## src/rtl/load_store_unit.sv

```systemverilog
// Load/store unit: bridges single datapath load/store requests onto a simple
// req/ack memory bus, with alignment checking, lane steering and a bus timeout.
module load_store_unit #(
    parameter int unsigned TIMEOUT = 16
) (
    input  logic        clk,
    input  logic        reset,
    input  logic        req_valid,
    input  logic        is_store,
    input  logic [2:0]  funct3,
    input  logic [31:0] addr,
    input  logic [31:0] wdata,
    output logic        stall,
    output logic [31:0] rdata,
    output logic        done,
    output logic        err,
    output logic        mem_req,
    output logic        mem_we,
    output logic [31:0] mem_addr,
    output logic [3:0]  mem_be,
    output logic [31:0] mem_wdata,
    input  logic        mem_ack,
    input  logic [31:0] mem_rdata
);

    typedef enum logic [1:0] {IDLE, BUS, RESP} state_e;

    localparam logic [7:0] CNT_LAST = 8'(TIMEOUT - 1);

    state_e      state_q, state_d;
    logic        store_q, store_d;
    logic [2:0]  funct3_q, funct3_d;
    logic [31:0] addr_q, addr_d;
    logic [31:0] wdata_q, wdata_d;
    logic [31:0] rdata_q, rdata_d;
    logic        err_q, err_d;
    logic [7:0]  cnt_q, cnt_d;

    logic        legal;
    logic [31:0] load_val;
    logic [7:0]  load_byte;
    logic [15:0] load_half;

    // Legality of the incoming request, judged on the live inputs at accept.
    always_comb begin
        case (funct3)
            3'b000:  legal = 1'b1;
            3'b001:  legal = ~addr[0];
            3'b010:  legal = (addr[1:0] == 2'b00);
            3'b100:  legal = ~is_store;
            3'b101:  legal = ~is_store & ~addr[0];
            default: legal = 1'b0;
        endcase
    end

    always_comb begin
        load_byte = 8'(mem_rdata >> {addr_q[1:0], 3'b000});
        load_half = addr_q[1] ? mem_rdata[31:16] : mem_rdata[15:0];
        case (funct3_q)
            3'b000:  load_val = {{24{load_byte[7]}}, load_byte};
            3'b100:  load_val = {24'h0, load_byte};
            3'b001:  load_val = {{16{load_half[15]}}, load_half};
            3'b101:  load_val = {16'h0, load_half};
            default: load_val = mem_rdata;
        endcase
    end

    // NOTE: all state lives in flops updated with non-blocking assignments so
    // every register samples the same pre-edge values.
    always_ff @(posedge clk or negedge reset) begin
        if (!reset) begin
            state_q  <= IDLE;
            store_q  <= 1'b0;
            funct3_q <= 3'b000;
            addr_q   <= 32'h0;
            wdata_q  <= 32'h0;
            rdata_q  <= 32'h0;
            err_q    <= 1'b0;
            cnt_q    <= 8'h0;
        end else begin
            state_q  <= state_d;
            store_q  <= store_d;
            funct3_q <= funct3_d;
            addr_q   <= addr_d;
            wdata_q  <= wdata_d;
            rdata_q  <= rdata_d;
            err_q    <= err_d;
            cnt_q    <= cnt_d;
        end
    end

    // NOTE: every next-state signal defaults to its current value first, so no
    // path through the case leaves a variable unassigned (no latches).
    always_comb begin
        state_d  = state_q;
        store_d  = store_q;
        funct3_d = funct3_q;
        addr_d   = addr_q;
        wdata_d  = wdata_q;
        rdata_d  = rdata_q;
        err_d    = err_q;
        cnt_d    = cnt_q;
        case (state_q)
            IDLE: begin
                if (req_valid) begin
                    store_d  = is_store;
                    funct3_d = funct3;
                    addr_d   = addr;
                    wdata_d  = wdata;
                    cnt_d    = 8'h0;
                    err_d    = ~legal;
                    state_d  = legal ? BUS : RESP;
                end
            end
            BUS: begin
                if (mem_ack) begin
                    state_d = RESP;
                    err_d   = 1'b0;
                    if (!store_q) rdata_d = load_val;
                end else if (cnt_q == CNT_LAST) begin
                    state_d = RESP;
                    err_d   = 1'b1;
                end else begin
                    cnt_d = cnt_q + 8'h1;
                end
            end
            RESP:    state_d = IDLE;
            default: state_d = IDLE;
        endcase
    end

    // Bus outputs are forced to zero outside BUS so reset and idle look identical.
    always_comb begin
        mem_req   = (state_q == BUS);
        mem_we    = mem_req & store_q;
        mem_addr  = mem_req ? {addr_q[31:2], 2'b00} : 32'h0;
        mem_be    = 4'b0000;
        mem_wdata = 32'h0;
        if (mem_req) begin
            case (funct3_q[1:0])
                2'b00: begin
                    mem_be    = 4'b0001 << addr_q[1:0];
                    mem_wdata = {4{wdata_q[7:0]}};
                end
                2'b01: begin
                    mem_be    = addr_q[1] ? 4'b1100 : 4'b0011;
                    mem_wdata = {2{wdata_q[15:0]}};
                end
                default: begin
                    mem_be    = 4'b1111;
                    mem_wdata = wdata_q;
                end
            endcase
        end
        done  = (state_q == RESP);
        err   = done & err_q;
        stall = ((state_q == IDLE) & req_valid & reset) | (state_q == BUS);
        rdata = rdata_q;
    end

endmodule

```

## config.mk

```make
export PLATFORM = asap7
export DESIGN_NAME = load_store_unit
export DESIGN_NICKNAME = d
export VERILOG_FILES = /design/src/rtl/load_store_unit.sv
export SDC_FILE = /design/constraint.sdc
export NUM_CORES = 1
export LEC_CHECK = 0
export BUFFER_PORTS_ARGS = -buffer_cell BUFx3_ASAP7_75t_R
export CAP_MARGIN = 20
export CELL_PAD_IN_SITES_DETAIL_PLACEMENT = 1
export CELL_PAD_IN_SITES_GLOBAL_PLACEMENT = 2
export CORE_UTILIZATION = 35
export CORNER = TC
export CTS_CLUSTER_SIZE = 12
export DETAILED_ROUTE_END_ITERATION = 6
export PLACE_DENSITY_LB_ADDON = 0.1
export SLEW_MARGIN = 20
export SYNTH_ARGS = -nofsm -noshare
export SYNTH_HDL_FRONTEND = slang
export SYNTH_SLANG_ARGS = --single-unit
export TNS_END_PERCENT = 50
```

## constraint.sdc

```tcl
# times in ps, capacitances in fF
create_clock -name clk -period 270 [get_ports clk]
set_input_delay 13.5 -clock clk [delete_from_list [all_inputs] [get_ports clk]]
set_output_delay 13.5 -clock clk [all_outputs]
set_load 5 [all_outputs]
```

## asap7_excerpts/config.mk

```make
# From asap7/config.mk (excerpt)
# The design's config.mk overrides what is set with ?=.
export DONT_USE_CELLS          = *x1p*_ASAP7* *xp*_ASAP7*
export DONT_USE_CELLS          += SDF* ICG*
export IO_PLACER_H             ?= M4
export IO_PLACER_V             ?= M5
export MIN_ROUTING_LAYER       ?= M2
export MIN_CLK_ROUTING_LAYER   ?= M4
export MAX_ROUTING_LAYER       ?= M7
```

## asap7_excerpts/tech.lef

```lef
# From asap7/lef/asap7_tech_1x_201209.lef (excerpt)
LAYER M2
  TYPE ROUTING ;
  DIRECTION HORIZONTAL ;
  WIDTH 0.018 ;
  PITCH 0.045 0.036 ;
END M2
LAYER M3
  TYPE ROUTING ;
  DIRECTION VERTICAL ;
  PITCH 0.036 ;
  WIDTH 0.018 ;
END M3
LAYER M4
  TYPE ROUTING ;
  DIRECTION HORIZONTAL ;
  PITCH 0.048 ;
  WIDTH 0.024 ;
END M4
LAYER M5
  TYPE ROUTING ;
  DIRECTION VERTICAL ;
  PITCH 0.048 ;
  WIDTH 0.024 ;
END M5
LAYER M6
  TYPE ROUTING ;
  DIRECTION HORIZONTAL ;
  PITCH 0.064 ;
  WIDTH 0.032 ;
END M6
LAYER M7
  TYPE ROUTING ;
  DIRECTION VERTICAL ;
  PITCH 0.064 ;
  WIDTH 0.032 ;
  TYPE ROUTING ;
  DIRECTION VERTICAL ;
END M7
# From asap7/lef/asap7sc7p5t_28_R_1x_220121a.lef (excerpt)
SITE asap7sc7p5t
  CLASS CORE ;
  SIZE 0.054 BY 0.270 ;
END asap7sc7p5t
```

## asap7_excerpts/setRC.tcl

```tcl
# From asap7/setRC.tcl (excerpt)
# Resistance in kohm and capacitance in fF, per um of wire. Final timing uses extracted values instead.
set_layer_rc -layer M2 -resistance 4.62311E-02 -capacitance 1.84542E-01
set_layer_rc -layer M3 -resistance 3.63251E-02 -capacitance 1.53955E-01
set_layer_rc -layer M4 -resistance 2.03083E-02 -capacitance 1.89434E-01
set_layer_rc -layer M5 -resistance 1.93005E-02 -capacitance 1.71593E-01
set_layer_rc -layer M6 -resistance 1.18619E-02 -capacitance 1.76146E-01
set_layer_rc -layer M7 -resistance 1.25311E-02 -capacitance 1.47030E-01
set_wire_rc -signal -resistance 3.23151E-02 -capacitance 1.73323E-01
set_wire_rc -clock -resistance 5.13971E-02 -capacitance 1.44549E-01
```

## asap7_excerpts/cells.lib

```liberty
/* Parts of the Liberty data used for synthesis and timing (excerpt, values as in the source). It
   holds, for a selection of cell families, the type with the most total area after synthesis (run
   1). It also covers part of the worst setup path after synthesis (run 1). Some of that path's arcs
   have their delay table, with only the index points near the path's slews and loads. Where several
   tables fit an arc's edges, the slowest sets its delay; tables that set no delay on this path are
   left out. All files have the units and conditions of the first. Everything else is left out. */
/* asap7/lib/NLDM/asap7sc7p5t_AO_RVT_TT_nldm_211120.lib.gz */
library (asap7sc7p5t_AO_RVT_TT_nldm_211120) {
  delay_model : table_lookup;
  capacitive_load_unit (1,ff);
  leakage_power_unit : "1pW";
  time_unit : "1ps";
  voltage_unit : "1V";
  nom_temperature : 25;
  nom_voltage : 0.7;
  operating_conditions (PVT_0P7V_25C) {
    process : 1;
    temperature : 25;
    voltage : 0.7;
  }
  lu_table_template (delay_template_7x7_x1) {
    variable_1 : input_net_transition;
    variable_2 : total_output_net_capacitance;
  }
  cell (AO21x1_ASAP7_75t_R) {
    area : 0.08748;
    leakage_power () {
      value : 121.333;
    }
    pin (Y) {
      direction : output;
      function : "(A1 * A2) + (B)";
    }
    pin (A1) {
      direction : input;
      capacitance : 0.556025;
    }
    pin (A2) {
      direction : input;
      capacitance : 0.57002;
    }
    pin (B) {
      direction : input;
      capacitance : 0.570737;
    }
  }
  cell (AOI22x1_ASAP7_75t_R) {
    area : 0.1458;
    pin (Y) {
      direction : output;
      function : "(!A1 * !B1) + (!A1 * !B2) + (!A2 * !B1) + (!A2 * !B2)";
      timing () {
        related_pin : "B2";
        timing_sense : negative_unate;
        timing_type : combinational;
        when : "(!A1 * A2 * B1)";
        cell_rise (delay_template_7x7_x1) {
          index_1 ("5, 10, 20");
          index_2 ("0.72, 1.44, 2.88");
          values ( \
            "12.093, 14.985, 20.6589", \
            "13.3971, 16.3207, 22.0386", \
            "15.877, 18.8783, 24.6317" \
          );
        }
      }
    }
    pin (A1) {
      direction : input;
      capacitance : 1.07125;
    }
    pin (A2) {
      direction : input;
      capacitance : 1.20547;
    }
    pin (B1) {
      direction : input;
      capacitance : 0.977455;
    }
    pin (B2) {
      direction : input;
      capacitance : 1.12135;
    }
  }
}
/* asap7/lib/NLDM/asap7sc7p5t_INVBUF_RVT_TT_nldm_220122.lib.gz */
library (asap7sc7p5t_INVBUF_RVT_TT_nldm_211120) {
  lu_table_template (delay_template_7x7_x1) {
    variable_1 : input_net_transition;
    variable_2 : total_output_net_capacitance;
  }
  cell (BUFx6f_ASAP7_75t_R) {
    area : 0.1458;
    pin (Y) {
      direction : output;
      function : "A";
      timing () {
        related_pin : "A";
        timing_sense : positive_unate;
        timing_type : combinational;
        cell_fall (delay_template_7x7_x1) {
          index_1 ("10, 20, 40");
          index_2 ("5.76, 11.52");
          values ( \
            "19.9362, 23.7036", \
            "23.4789, 27.2467", \
            "29.6023, 33.501" \
          );
        }
      }
    }
    pin (A) {
      direction : input;
      capacitance : 1.20287;
    }
  }
}
/* asap7/lib/NLDM/asap7sc7p5t_OA_RVT_TT_nldm_211120.lib.gz */
library (asap7sc7p5t_OA_RVT_TT_nldm_211120) {
  lu_table_template (delay_template_7x7_x1) {
    variable_1 : input_net_transition;
    variable_2 : total_output_net_capacitance;
  }
  cell (OA211x2_ASAP7_75t_R) {
    area : 0.11664;
    leakage_power () {
      value : 158.446;
    }
    pin (Y) {
      direction : output;
      function : "(A1 * B * C) + (A2 * B * C)";
    }
    pin (A1) {
      direction : input;
      capacitance : 0.488092;
    }
    pin (A2) {
      direction : input;
      capacitance : 0.516908;
    }
    pin (B) {
      direction : input;
      capacitance : 0.393812;
    }
    pin (C) {
      direction : input;
      capacitance : 0.404454;
    }
  }
  cell (OA21x2_ASAP7_75t_R) {
    area : 0.10206;
    pin (Y) {
      direction : output;
      function : "(A1 * B) + (A2 * B)";
      timing () {
        related_pin : "A2";
        timing_sense : positive_unate;
        timing_type : combinational;
        cell_fall (delay_template_7x7_x1) {
          index_1 ("10, 20");
          index_2 ("1.44, 2.88, 5.76");
          values ( \
            "25.1128, 28.5773, 34.3032", \
            "28.2634, 31.7266, 37.4671" \
          );
        }
      }
    }
    pin (A1) {
      direction : input;
      capacitance : 0.554684;
    }
    pin (A2) {
      direction : input;
      capacitance : 0.584891;
    }
    pin (B) {
      direction : input;
      capacitance : 0.572654;
    }
  }
}
/* asap7/lib/NLDM/asap7sc7p5t_SEQ_RVT_TT_nldm_220123.lib */
library (asap7sc7p5t_SEQ_RVT_TT_nldm_220123) {
  lu_table_template (delay_template_7x7) {
    variable_1 : input_net_transition;
    variable_2 : total_output_net_capacitance;
  }
  cell (DFFASRHQNx1_ASAP7_75t_R) {
    area : 0.37908;
    leakage_power () {
      value : 288.555;
    }
    pin (QN) {
      direction : output;
      function : "IQN";
      timing () {
        related_pin : "CLK";
        timing_sense : non_unate;
        timing_type : rising_edge;
        cell_fall (delay_template_7x7) {
          index_1 ("5, 10, 20");
          index_2 ("2.88, 5.76");
          values ( \
            "67.2161, 80.6453", \
            "68.9454, 82.3745", \
            "72.3062, 85.7377" \
          );
        }
      }
    }
    pin (CLK) {
      direction : input;
      capacitance : 0.462899;
    }
    pin (D) {
      direction : input;
      capacitance : 0.561679;
    }
    pin (RESETN) {
      direction : input;
      capacitance : 0.73979;
    }
    pin (SETN) {
      direction : input;
      capacitance : 1.07945;
    }
    ff (IQN,IQNN) {
      clear : "!SETN";
      clocked_on : "CLK";
      next_state : "!D";
      preset : "!RESETN";
    }
  }
}
/* asap7/lib/NLDM/asap7sc7p5t_SIMPLE_RVT_TT_nldm_211120.lib.gz */
library (asap7sc7p5t_SIMPLE_RVT_TT_nldm_211120) {
  lu_table_template (delay_template_7x7_x1) {
    variable_1 : input_net_transition;
    variable_2 : total_output_net_capacitance;
  }
  cell (NAND2x1_ASAP7_75t_R) {
    area : 0.08748;
    leakage_power () {
      value : 91.2355;
    }
    pin (Y) {
      direction : output;
      function : "(!A) + (!B)";
    }
    pin (A) {
      direction : input;
      capacitance : 0.990183;
    }
    pin (B) {
      direction : input;
      capacitance : 0.990331;
    }
  }
  cell (NOR2x1_ASAP7_75t_R) {
    area : 0.08748;
    leakage_power () {
      value : 82.0628;
    }
    pin (Y) {
      direction : output;
      function : "(!A * !B)";
    }
    pin (A) {
      direction : input;
      capacitance : 1.00136;
    }
    pin (B) {
      direction : input;
      capacitance : 1.01718;
    }
  }
  cell (OR3x1_ASAP7_75t_R) {
    area : 0.08748;
    pin (Y) {
      direction : output;
      function : "(A) + (B) + (C)";
      timing () {
        related_pin : "A";
        timing_sense : positive_unate;
        timing_type : combinational;
        cell_fall (delay_template_7x7_x1) {
          index_1 ("5, 10, 20");
          index_2 ("0.72, 1.44");
          values ( \
            "25.7458, 29.3404", \
            "26.7856, 30.3813", \
            "29.6559, 33.2429" \
          );
        }
      }
    }
    pin (A) {
      direction : input;
      capacitance : 0.591509;
    }
    pin (B) {
      direction : input;
      capacitance : 0.553062;
    }
    pin (C) {
      direction : input;
      capacitance : 0.553348;
    }
  }
  cell (OR4x1_ASAP7_75t_R) {
    area : 0.10206;
    pin (Y) {
      direction : output;
      function : "(A) + (B) + (C) + (D)";
      timing () {
        related_pin : "B";
        timing_sense : positive_unate;
        timing_type : combinational;
        cell_fall (delay_template_7x7_x1) {
          index_1 ("40, 80");
          index_2 ("0.72, 1.44");
          values ( \
            "42.1769, 46.2311", \
            "49.3899, 53.6617" \
          );
        }
      }
    }
    pin (A) {
      direction : input;
      capacitance : 0.596175;
    }
    pin (B) {
      direction : input;
      capacitance : 0.551855;
    }
    pin (C) {
      direction : input;
      capacitance : 0.547777;
    }
    pin (D) {
      direction : input;
      capacitance : 0.567232;
    }
  }
}
```

After elaboration in Yosys (flattened, before gate mapping)
Cells that the tools add are included.

Logic and storage cells: 69. Flip-flop bits (word level): 111. Input port bits: 104.

Add/subtract/negate cells: 1. Shift operators: 2. Muxes and demuxes: 22. Bitwise logic cells: 10. Equal/unequal tests: 15. Reduce and logical (&&, ||, !) cells: 11.

Operators with widths (count): 32-bit one-hot mux with 4 select lines (1); 32-bit 2-to-1 mux (2); 32-bit one-hot mux with 2 select lines (1); 32-bit by 5-bit >> shifter with 8-bit output (1); 8-bit 2-to-1 mux (3); 16-bit 2-to-1 mux (1); 8-bit one-hot mux with 2 select lines (1); 3-bit equality test (second input constant) (4); 8-bit by 1-bit adder with 8-bit output (second input constant) (1); 8-bit by 4-bit equality test with 1-bit output (second input constant) (1); 2-bit 2-to-1 mux (4); 4-bit 2-to-1 mux (2); 4-bit one-hot mux with 2 select lines (1); 3-bit by 1-bit equality test with 1-bit output (second input constant) (2); 2-bit logical NOT (3); 3-bit logical NOT (2); 2-bit != test (second input constant) (3); 3-bit AND reduction (2); 1-bit bitwise AND (5); 1-bit one-hot mux with 5 select lines (1); 2-bit by 1-bit equality test with 1-bit output (second input constant) (2); 1-bit NOT (4); 2-bit one-hot mux with 2 select lines (1); 2-bit AND reduction (2); other kinds (9) (11).

Longest topological paths before layout
Gate-level depths: netlist (run 1).

Depth in word-level cells: 6. Gate-level depth with buffers: 7.

Worst setup path before layout (run 1)
No wires, ideal clock.

Path type: register to register. From: reg cnt_q[1]. To: reg cnt_q[7]. Clock period less this slack: 255.3 ps. Setup time: 27.6 ps. Arrival time: 227.7 ps. Cell stages (with the launch flop): 7. Path slack: 14.7 ps. Path through: DFFASRHQNx1 OR4x1 BUFx6f OR3x1 OA21x2 BUFx6f AOI22x1.

Cells in the longest elaborated chain, start to end: 4.

Ends and longest elaborated chain: start: declaration (RTL line 37) `logic [7:0] cnt_q, cnt_d;`; start signal: assignment (RTL line 88) `cnt_q <= cnt_d;`; 8-bit by 1-bit adder with 8-bit output (RTL line 124) `cnt_d = cnt_q + 8'h1;`; 8-bit 2-to-1 mux (RTL line 120) `end else if (cnt_q == CNT_LAST) begin`; 8-bit 2-to-1 mux (RTL line 116) `if (mem_ack) begin`; 8-bit one-hot mux with 2 select lines (RTL line 103) `case (state_q)`.

Parallel ways exist; a longest one is shown, timed or not. The select of a mux whose other input is x is not followed. A chain may end at the register's enable or synchronous reset.

Worst setup path in the final report (run 1)
From: reg funct3_q[0]. To: out mem_wdata[11].

Cells in the longest elaborated chain, start to end: 3.

Ends and longest elaborated chain: start: declaration (RTL line 32) `logic [2:0] funct3_q, funct3_d;`; start signal: assignment (RTL line 83) `funct3_q <= funct3_d;`; 2-bit by 1-bit equality test with 1-bit output or 2-bit logical NOT (tied branches) (RTL line 140) `case (funct3_q[1:0])`; 32-bit one-hot mux with 2 select lines * (RTL line 140); 32-bit 2-to-1 mux * (RTL line 139) `if (mem_req) begin`; end: declaration (RTL line 21) `output logic [31:0] mem_wdata,`.

Every way passes the cells marked *; elsewhere a longest branch is shown, timed or not.

Cells and area after synthesis (run 1), for the excerpt's cell types
Cells by type: DFFASRHQNx1 (count 111, area 42.078 um^2); AO21x1 (count 86, area 7.523 um^2); NOR2x1 (count 72, area 6.299 um^2); OA211x2 (count 33, area 3.849 um^2); NAND2x1 (count 40, area 3.499 um^2); OA21x2 (count 24, area 2.449 um^2); AOI22x1 (count 13, area 1.895 um^2); BUFx6f (count 8, area 1.166 um^2); OR3x1 (count 12, area 1.050 um^2); OR4x1 (count 7, area 0.714 um^2); types not in the excerpt (25) (count 245, area 23.926 um^2); all cells (count 651, area 94.449 um^2).

Slew, load and delay along the worst setup path after synthesis (run 1)
No wires, ideal clock.

Path type: register to register. Launch clock arrival: 0.0 ps.

Arcs: DFFASRHQNx1 (timing arc CLK to QN, edge in and out rise to fall, input slew 0.0 ps, load capacitance 3.79 fF, arc delay 69.7 ps); OR4x1 (timing arc B to Y, edge in and out fall to fall, input slew 43.9 ps, load capacitance 1.20 fF, arc delay 45.6 ps); BUFx6f (timing arc A to Y, edge in and out fall to fall, input slew 17.9 ps, load capacitance 7.07 fF, arc delay 23.6 ps); OR3x1 (timing arc A to Y, edge in and out fall to fall, input slew 12.8 ps, load capacitance 1.05 fF, arc delay 29.2 ps); OA21x2 (timing arc A2 to Y, edge in and out fall to fall, input slew 14.3 ps, load capacitance 1.20 fF, arc delay 25.9 ps); BUFx6f (timing arc A to Y, edge in and out fall to fall, input slew 10.6 ps, load capacitance 6.33 fF, arc delay 20.5 ps); AOI22x1 (timing arc B2 to Y, edge in and out fall to rise, input slew 11.9 ps, load capacitance 0.56 fF, arc delay 13.2 ps).

Arrival time: 227.7 ps. Required time: 242.4 ps. Path slack: 14.7 ps.

==> results of run 1 <==
-- cell families (layout without fill, tap and decap cells) --
family,after synthesis,in the layout,synth area share (%)
flip-flops,111,111,44.55
buffers and inverters,124,627,8.506
AO/OA/AOI/OAI,225,225,29.01
other,2,113,0.09262
AND/OR/NAND/NOR,189,189,17.85
-- layout make-up --
| type | instances | area share (%) |
|---|---|---|
| Clock buffer | 10 | 0.6506 |
| Clock inverter | 6 | 0.4879 |
| Inverter | 67 | 1.990 |
| Multi-Input combinational cell | 414 | 30.27 |
| Sequential cell | 111 | 27.61 |
| Tap cell | 120 | 2.296 |
| Tie cell | 113 | 3.243 |
| Timing Repair Buffer | 544 | 33.45 |
-- layer usage --
layer / GRT usage [%] / vias up / part of all wire (%)
M3: 23.18 / 525 / 54
M7: 0 / - / 0
M4: 2.681 / 121 / 7.8
M1: - / 3318 / -
M2: 22.12 / 4911 / 35
M5: 3.157 / 0 / 3.7
M6: 0 / 0 / 0
-- layout by cell type (no fill, tap or decap), drive strengths merged, types with 2 or more instances in the layout --
cell type | netlist | routed
OR4 | 7 | 7
OA22 | 16 | 16
AOI22 | 13 | 13
INV | 67 | 72
NOR2 | 72 | 72
OR3 | 12 | 12
AND3 | 12 | 12
AND4 | 2 | 2
AOI221 | 7 | 7
AOI21 | 6 | 6
AO22 | 7 | 7
OA211 | 33 | 33
TIELO | 1 | 2
AOI211 | 9 | 9
OR2 | 9 | 9
OAI21 | 4 | 4
OA21 | 24 | 24
AO221 | 2 | 2
NAND2 | 42 | 42
BUF | 57 | 554
AO21 | 86 | 86
AO31 | 8 | 8
DFFASRHQN | 111 | 111
OA31 | 8 | 8
AND2 | 32 | 32
TIEHI | 1 | 111
-- cells in the mapped netlist, drive strengths merged --
library cell | n | share of area [%]
AO22 | 7 | 0.97
NAND2 | 42 | 4.0
TIELO | 1 | 0.046
AO31 | 8 | 2.0
DFFASRHQN | 111 | 45
AO21 | 86 | 8.0
OAI21 | 4 | 0.49
AOI22 | 13 | 2.0
NOR3 | 1 | 0.17
AO211 | 1 | 0.25
INV | 67 | 3.1
AOI211 | 9 | 1.7
OA211 | 33 | 4.1
OR4 | 7 | 0.76
NOR2 | 72 | 6.7
AND2 | 32 | 3.0
OR3 | 12 | 1.1
AO32 | 1 | 0.12
OA31 | 8 | 1.9
OA21 | 24 | 2.6
AO221 | 2 | 0.31
TIEHI | 1 | 0.046
BUF | 57 | 5.4
AOI221 | 7 | 1.5
AND3 | 12 | 1.1
AND4 | 2 | 0.22
AOI21 | 6 | 0.74
OA22 | 16 | 2.5
OR2 | 9 | 0.83
-- worst max-delay path: cells and delay by family, from the launching register on --
kind	cells	cell delay, ps
flip-flops	1	65
AO/OA/AOI/OAI	1	38
buffers and inverters	4	90
AND/OR/NAND/NOR	2	25
-- registers in the layout, summed over array words and instances, names as in the netlist --
| signal | flops |
|---|---|
| store_q | 1 |
| rdata | 32 |
| err_q | 1 |
| cnt_q | 8 |
| state_q | 2 |
| addr_q | 32 |
| funct3_q | 3 |
| wdata_q | 32 |
-- timing repair --
action	4_1_cts	5_1_grt
cloned	9	3
hold buffers	226	27
setup endpoints to repair	69	134
resized for setup	74	109
setup buffers	21	9
endpoints found under the hold margin	215	27
pin swaps	12	19
-- how the worst max path moves through the flow --
stage                startpoint             to  slack, ps  depth (start not counted)
global route        funct3_q[0]  mem_wdata[25]        -46                          6
detailed placement    addr_q[1]      rdata[11]         10                          5
finish              funct3_q[0]  mem_wdata[11]        -34                          7
CTS                 funct3_q[0]   mem_wdata[8]        -34                          7
global placement      addr_q[1]       rdata[9]         13                          5
floorplan              cnt_q[1]       cnt_q[7]         15                          6
-- power by group --
| part | switching [mW] | total [mW] | leakage (nW) | internal (mW) |
|---|---|---|---|---|
| sequential | 0.144 | 0.837 | 19.4 | 0.693 |
| combinational | 0.711 | 1.40 | 113 | 0.693 |
| clock | 0.176 | 0.252 | 1.77 | 0.0764 |
| total | 1.03 | 2.49 | 134 | 1.46 |
==> results_dict.tcl, run 1 <==
set metrics [dict create \
    num_antenna_cells 0 \
    syn_inst 651 \
    final_util_pct 57.49 \
    violations "setup timing" \
    synth_cell_types 35 \
    cts_buffers 9 \
    maxCapViolCount 0 \
    routed_wl_microns 3174 \
    drt-pass1-iter-count 4 \
    fin_ws_ps -34.35 \
    timing.final.crit_share_pct 112.7 \
    io-pin-count 209 \
    yosysWarnings 1 \
    r2r_start "state_q[0]" \
    worstSetupStartpointType "flip-flop" \
    end_kind "output port" \
    rr_endpoint "wdata_q[9]" \
    syn_to_final_growth_pct 61.35 \
    m3WireLength_microns 1705 \
    setup_viol 94 \
    cp_slowest_cell "DFFASRHQNx1" \
    n_fill_cell 1965 \
    setup.worst_path.class "flip-flop to output port" \
    dp_hpwl_microns 2000 \
    m2Wirelength_microns 1101 \
    seqCellArea_sq_um 42.08 \
    slew_headroom_pct 55.58 \
    holdPathStages 5 \
    worstSkewPairLatency_ps 70 \
    ant_nets 0 \
    finalNonFillerCells 1385 \
    drc_errors 0 \
    fin_area_sq_um 152.4 \
    fp.dieW_microns 18.43 \
    drv_slew 0 \
    gp_congestion 0.5573 \
    routed-wl-m4_microns 247 \
    cp_common_cell "BUFx6f" \
    ys_seq_area_share_pct 44.55 \
    setup_tns_ps -1382 \
    numClockSinks 111 \
    power.total_mw 2.492 \
    critPathRequiredTime_ps 257 \
    drive_gt1_share_pct 57.71 \
    hold_path_end "rdata[11]" \
    initial_core_util_pct 35.63 \
    fin_skew_ps 5.721 \
    hold_start "mem_rdata[11]" \
    finalNetCount 1364 \
    vdd_drop_max_mv 8.009 \
    grt_pass1_vias 8778 \
    vias 8875 \
    worstMarginPinSlew_ps 142.1 \
    clk_root_buffer_cell "BUFx4" \
    finalHoldViolCount 0 \
    critPathMaxStageDelay_ps 65 \
    grt_max_degree 70 \
    dieArea_sq_um 339.6 \
    clock.fmax_mhz 3286 \
    synth_seq_cells 111 \
    clockBufferDepth 2 \
    h-tree-depth 3 \
    core_sq_um 265.1 \
    wl_per_cell_microns 2.292 \
    layout_min_cycle_time_ps 304.4 \
    drt_iter0_drc 184 \
    port_buffers 206 \
    placed_area_sq_um 120.8 \
    status "finished, violations left" \
    rrSetupSlack_ps -10 \
    die_y_microns 18.43 \
    synth_area_sq_um 94.45 \
    r2r_cells 8 \
    avgSynthCellArea_sq_um 0.1451 \
    pre_cts_ws_ps 10.44 \
    p_per_area_nw_per_um2 16350 \
    arrival_ps 291 \
    p_leak_nw 134.3 \
    grt_pass1_wl_microns 4614 \
    cp_max_fo 6 \
    whs_ps 1.112 \
    multiInputGateArea_sq_um 46.13 \
    grt_overflow 0 \
    routed_via_density 6.408 \
    path_cells "BUFx6f > BUFx6f > NAND2x2 > BUFx6f > NAND2x1 > OA211x2 > BUFx6f" \
    cts_tree "done" \
    track_usage_pct 10.53 \
    row_count 60 \
    min_path_type "input pin to flip-flop" \
    clk_pin_slew_ps 34 \
    rsz0062_at_grt "true" \
    dp_cells 1078 \
]
Note: power is estimated with default switching activity, not from simulation.
==> run 2, diff against run 1 <==
--- a/config.mk
+++ b/config.mk
@@ -9,6 +9,7 @@
 export CAP_MARGIN = 20
 export CELL_PAD_IN_SITES_DETAIL_PLACEMENT = 1
 export CELL_PAD_IN_SITES_GLOBAL_PLACEMENT = 2
+export CORE_MARGIN = 1.2
 export CORE_UTILIZATION = 35
 export CORNER = TC
 export CTS_CLUSTER_SIZE = 12
@@ -18,4 +19,4 @@
 export SYNTH_ARGS = -nofsm -noshare
 export SYNTH_HDL_FRONTEND = slang
 export SYNTH_SLANG_ARGS = --single-unit
-export TNS_END_PERCENT = 50
+export TNS_END_PERCENT = 20
==> constraint.sdc (replaced) <==
# times in ps, capacitances in fF
create_clock -name clk -period 320 [get_ports clk]
set_input_delay 16 -clock clk [delete_from_list [all_inputs] [get_ports clk]]
set_output_delay 16 -clock clk [all_outputs]
set_load 5 [all_outputs]
==> results_dict.tcl, run 2 (synthesized netlist as in run 1, its figures left out) <==
set metrics [dict create \
    syn_to_final_growth_pct 49.85 \
    ant_nets 0 \
    end_kind "output port" \
    maxCapViolCount 0 \
    fp.dieW_microns 18.83 \
    mostFrequentLayoutCells "268 x BUFx2, 224 x BUFx3, 111 x DFFASRHQNx1, 111 x TIEHIx1, 86 x AO21x1" \
    vdd_drop_max_mv 6.590 \
    placed_area_sq_um 118.6 \
    r2r_cells 8 \
    drv_slew 0 \
    grt_pass1_vias 8531 \
    n_fill_cell 1983 \
    rrSetupSlack_ps 11 \
    status "finished clean" \
    dp_hpwl_microns 1968 \
    holdPathStages 4 \
    drive_gt1_share_pct 53.95 \
    setup_viol 0 \
    worstSetupStartpointType "flip-flop" \
    port_buffers 206 \
    min_path_type "input pin to flip-flop" \
    clk_pin_slew_ps 40 \
    grt_pass1_wl_microns 4520 \
    drt-pass1-iter-count 4 \
    clockBufferDepth 2 \
    critPathRequiredTime_ps 304 \
    worstSkewPairLatency_ps 71 \
    slew_headroom_pct 41.34 \
    vias 8568 \
    p_per_area_nw_per_um2 14410 \
    whs_ps 2.096 \
    h-tree-depth 3 \
    die_y_microns 18.83 \
    rsz0062_at_grt "true" \
    layout_min_cycle_time_ps 308.9 \
    num_antenna_cells 0 \
    dieArea_sq_um 354.5 \
    worstMarginPinSlew_ps 187.7 \
    drc_errors 0 \
    core_sq_um 265.1 \
    clk_root_buffer_cell "BUFx4" \
    cts_buffers 9 \
    cts_tree "done" \
    numClockSinks 111 \
    fin_area_sq_um 141.5 \
    setup.worst_path.class "flip-flop to output port" \
    gp_congestion 0.5342 \
    arrival_ps 293 \
    finalNonFillerCells 1349 \
    cp_max_fo 10 \
    wl_per_cell_microns 2.179 \
    dp_cells 1054 \
    routed_wl_microns 2940 \
    fin_skew_ps 6.453 \
    io-pin-count 209 \
    initial_core_util_pct 35.63 \
    track_usage_pct 9.749 \
    row_count 60 \
    finalNetCount 1328 \
    final_common_cell "BUFx2" \
    grt_overflow 0 \
    drt_iter0_drc 175 \
    grt_max_degree 82 \
    power.total_mw 2.039 \
    finalHoldViolCount 0 \
    routed_via_density 6.351 \
    clock.fmax_mhz 3238 \
    p_leak_nw 110.5 \
    timing.final.crit_share_pct 96.52 \
]
## run 2: repair_timing
| item | in CTS | in global routing |
|---|---|---|
| pin swaps | 1 | 8 |
| hold buffers | 219 | 49 |
| resized for setup | 6 | 11 |
| setup buffers | 9 | 0 |
| endpoints found under the hold margin | 121 | 31 |
| cloned | 2 | 0 |
| endpoints found under the setup margin | 59 | 46 |
## run 2: path summary, 6_finish.rpt
kind / endpoint / from
setup / recovery: mem_wdata[30] / funct3_q[0]
hold reg to reg: err_q / err_q
max in group asynchronous: wdata_q[8] / reset
setup reg to reg: rdata[13] / state_q[1]
min in group asynchronous: rdata[11] / reset
hold / removal: rdata[26] / mem_rdata[26]
## run 2: final cells by class
| cell class | count | area, sq um | share of cell area, % |
|---|---|---|---|
| Inverter | 67 | 3.047 | 2.153 |
| Clock buffer | 9 | 0.9185 | 0.6490 |
| Multi-Input combinational cell | 415 | 44.47 | 31.42 |
| Sequential cell | 111 | 42.08 | 29.73 |
| Timing Repair Buffer | 507 | 41.52 | 29.34 |
| Tap cell | 120 | 3.499 | 2.472 |
| Clock inverter | 7 | 1.050 | 0.7417 |
| Tie cell | 113 | 4.943 | 3.492 |
## run 2: stage by stage
step	TNS, ps	worst slack (ps)	util (%)
4_1_cts	0	4.042	51.91
3_3_place_gp	0	38.62	44.73
3_5_place_dp	0	33.18	44.73
5_1_grt	-15.44	-3.002	53.39
6_report	0	11.13	53.39
2_1_floorplan	0	64.67	-
## run 2: per-layer routing
metal  routed length (microns)  share of wire (%)  vias to the layer above  global-route usage [%]
M2                        1081                 37                     4757                   20.62
M1                           -                  -                     3247                       -
M7                           0                  0                        -                       0
M4                         244                8.3                      114                   3.160
M5                         105                3.6                        0                   2.575
M3                        1508                 51                      450                   20.96
M6                           0                  0                        0                       0
## run 2: power breakdown
group / leakage [nW] / switching (mW) / internal (mW) / total [mW]
Clock: 2.26 / 0.166 / 0.0693 / 0.235
Combinational: 88.9 / 0.571 / 0.534 / 1.11
Sequential: 19.4 / 0.115 / 0.584 / 0.699
## run 2: worst max-delay path, cell delays in order, from the launching register on
cell,delay [ps]
DFFASRHQNx1,81
BUFx6f,33
OR2x2,24
OA211x2,35
AOI211x1,19
BUFx3,30
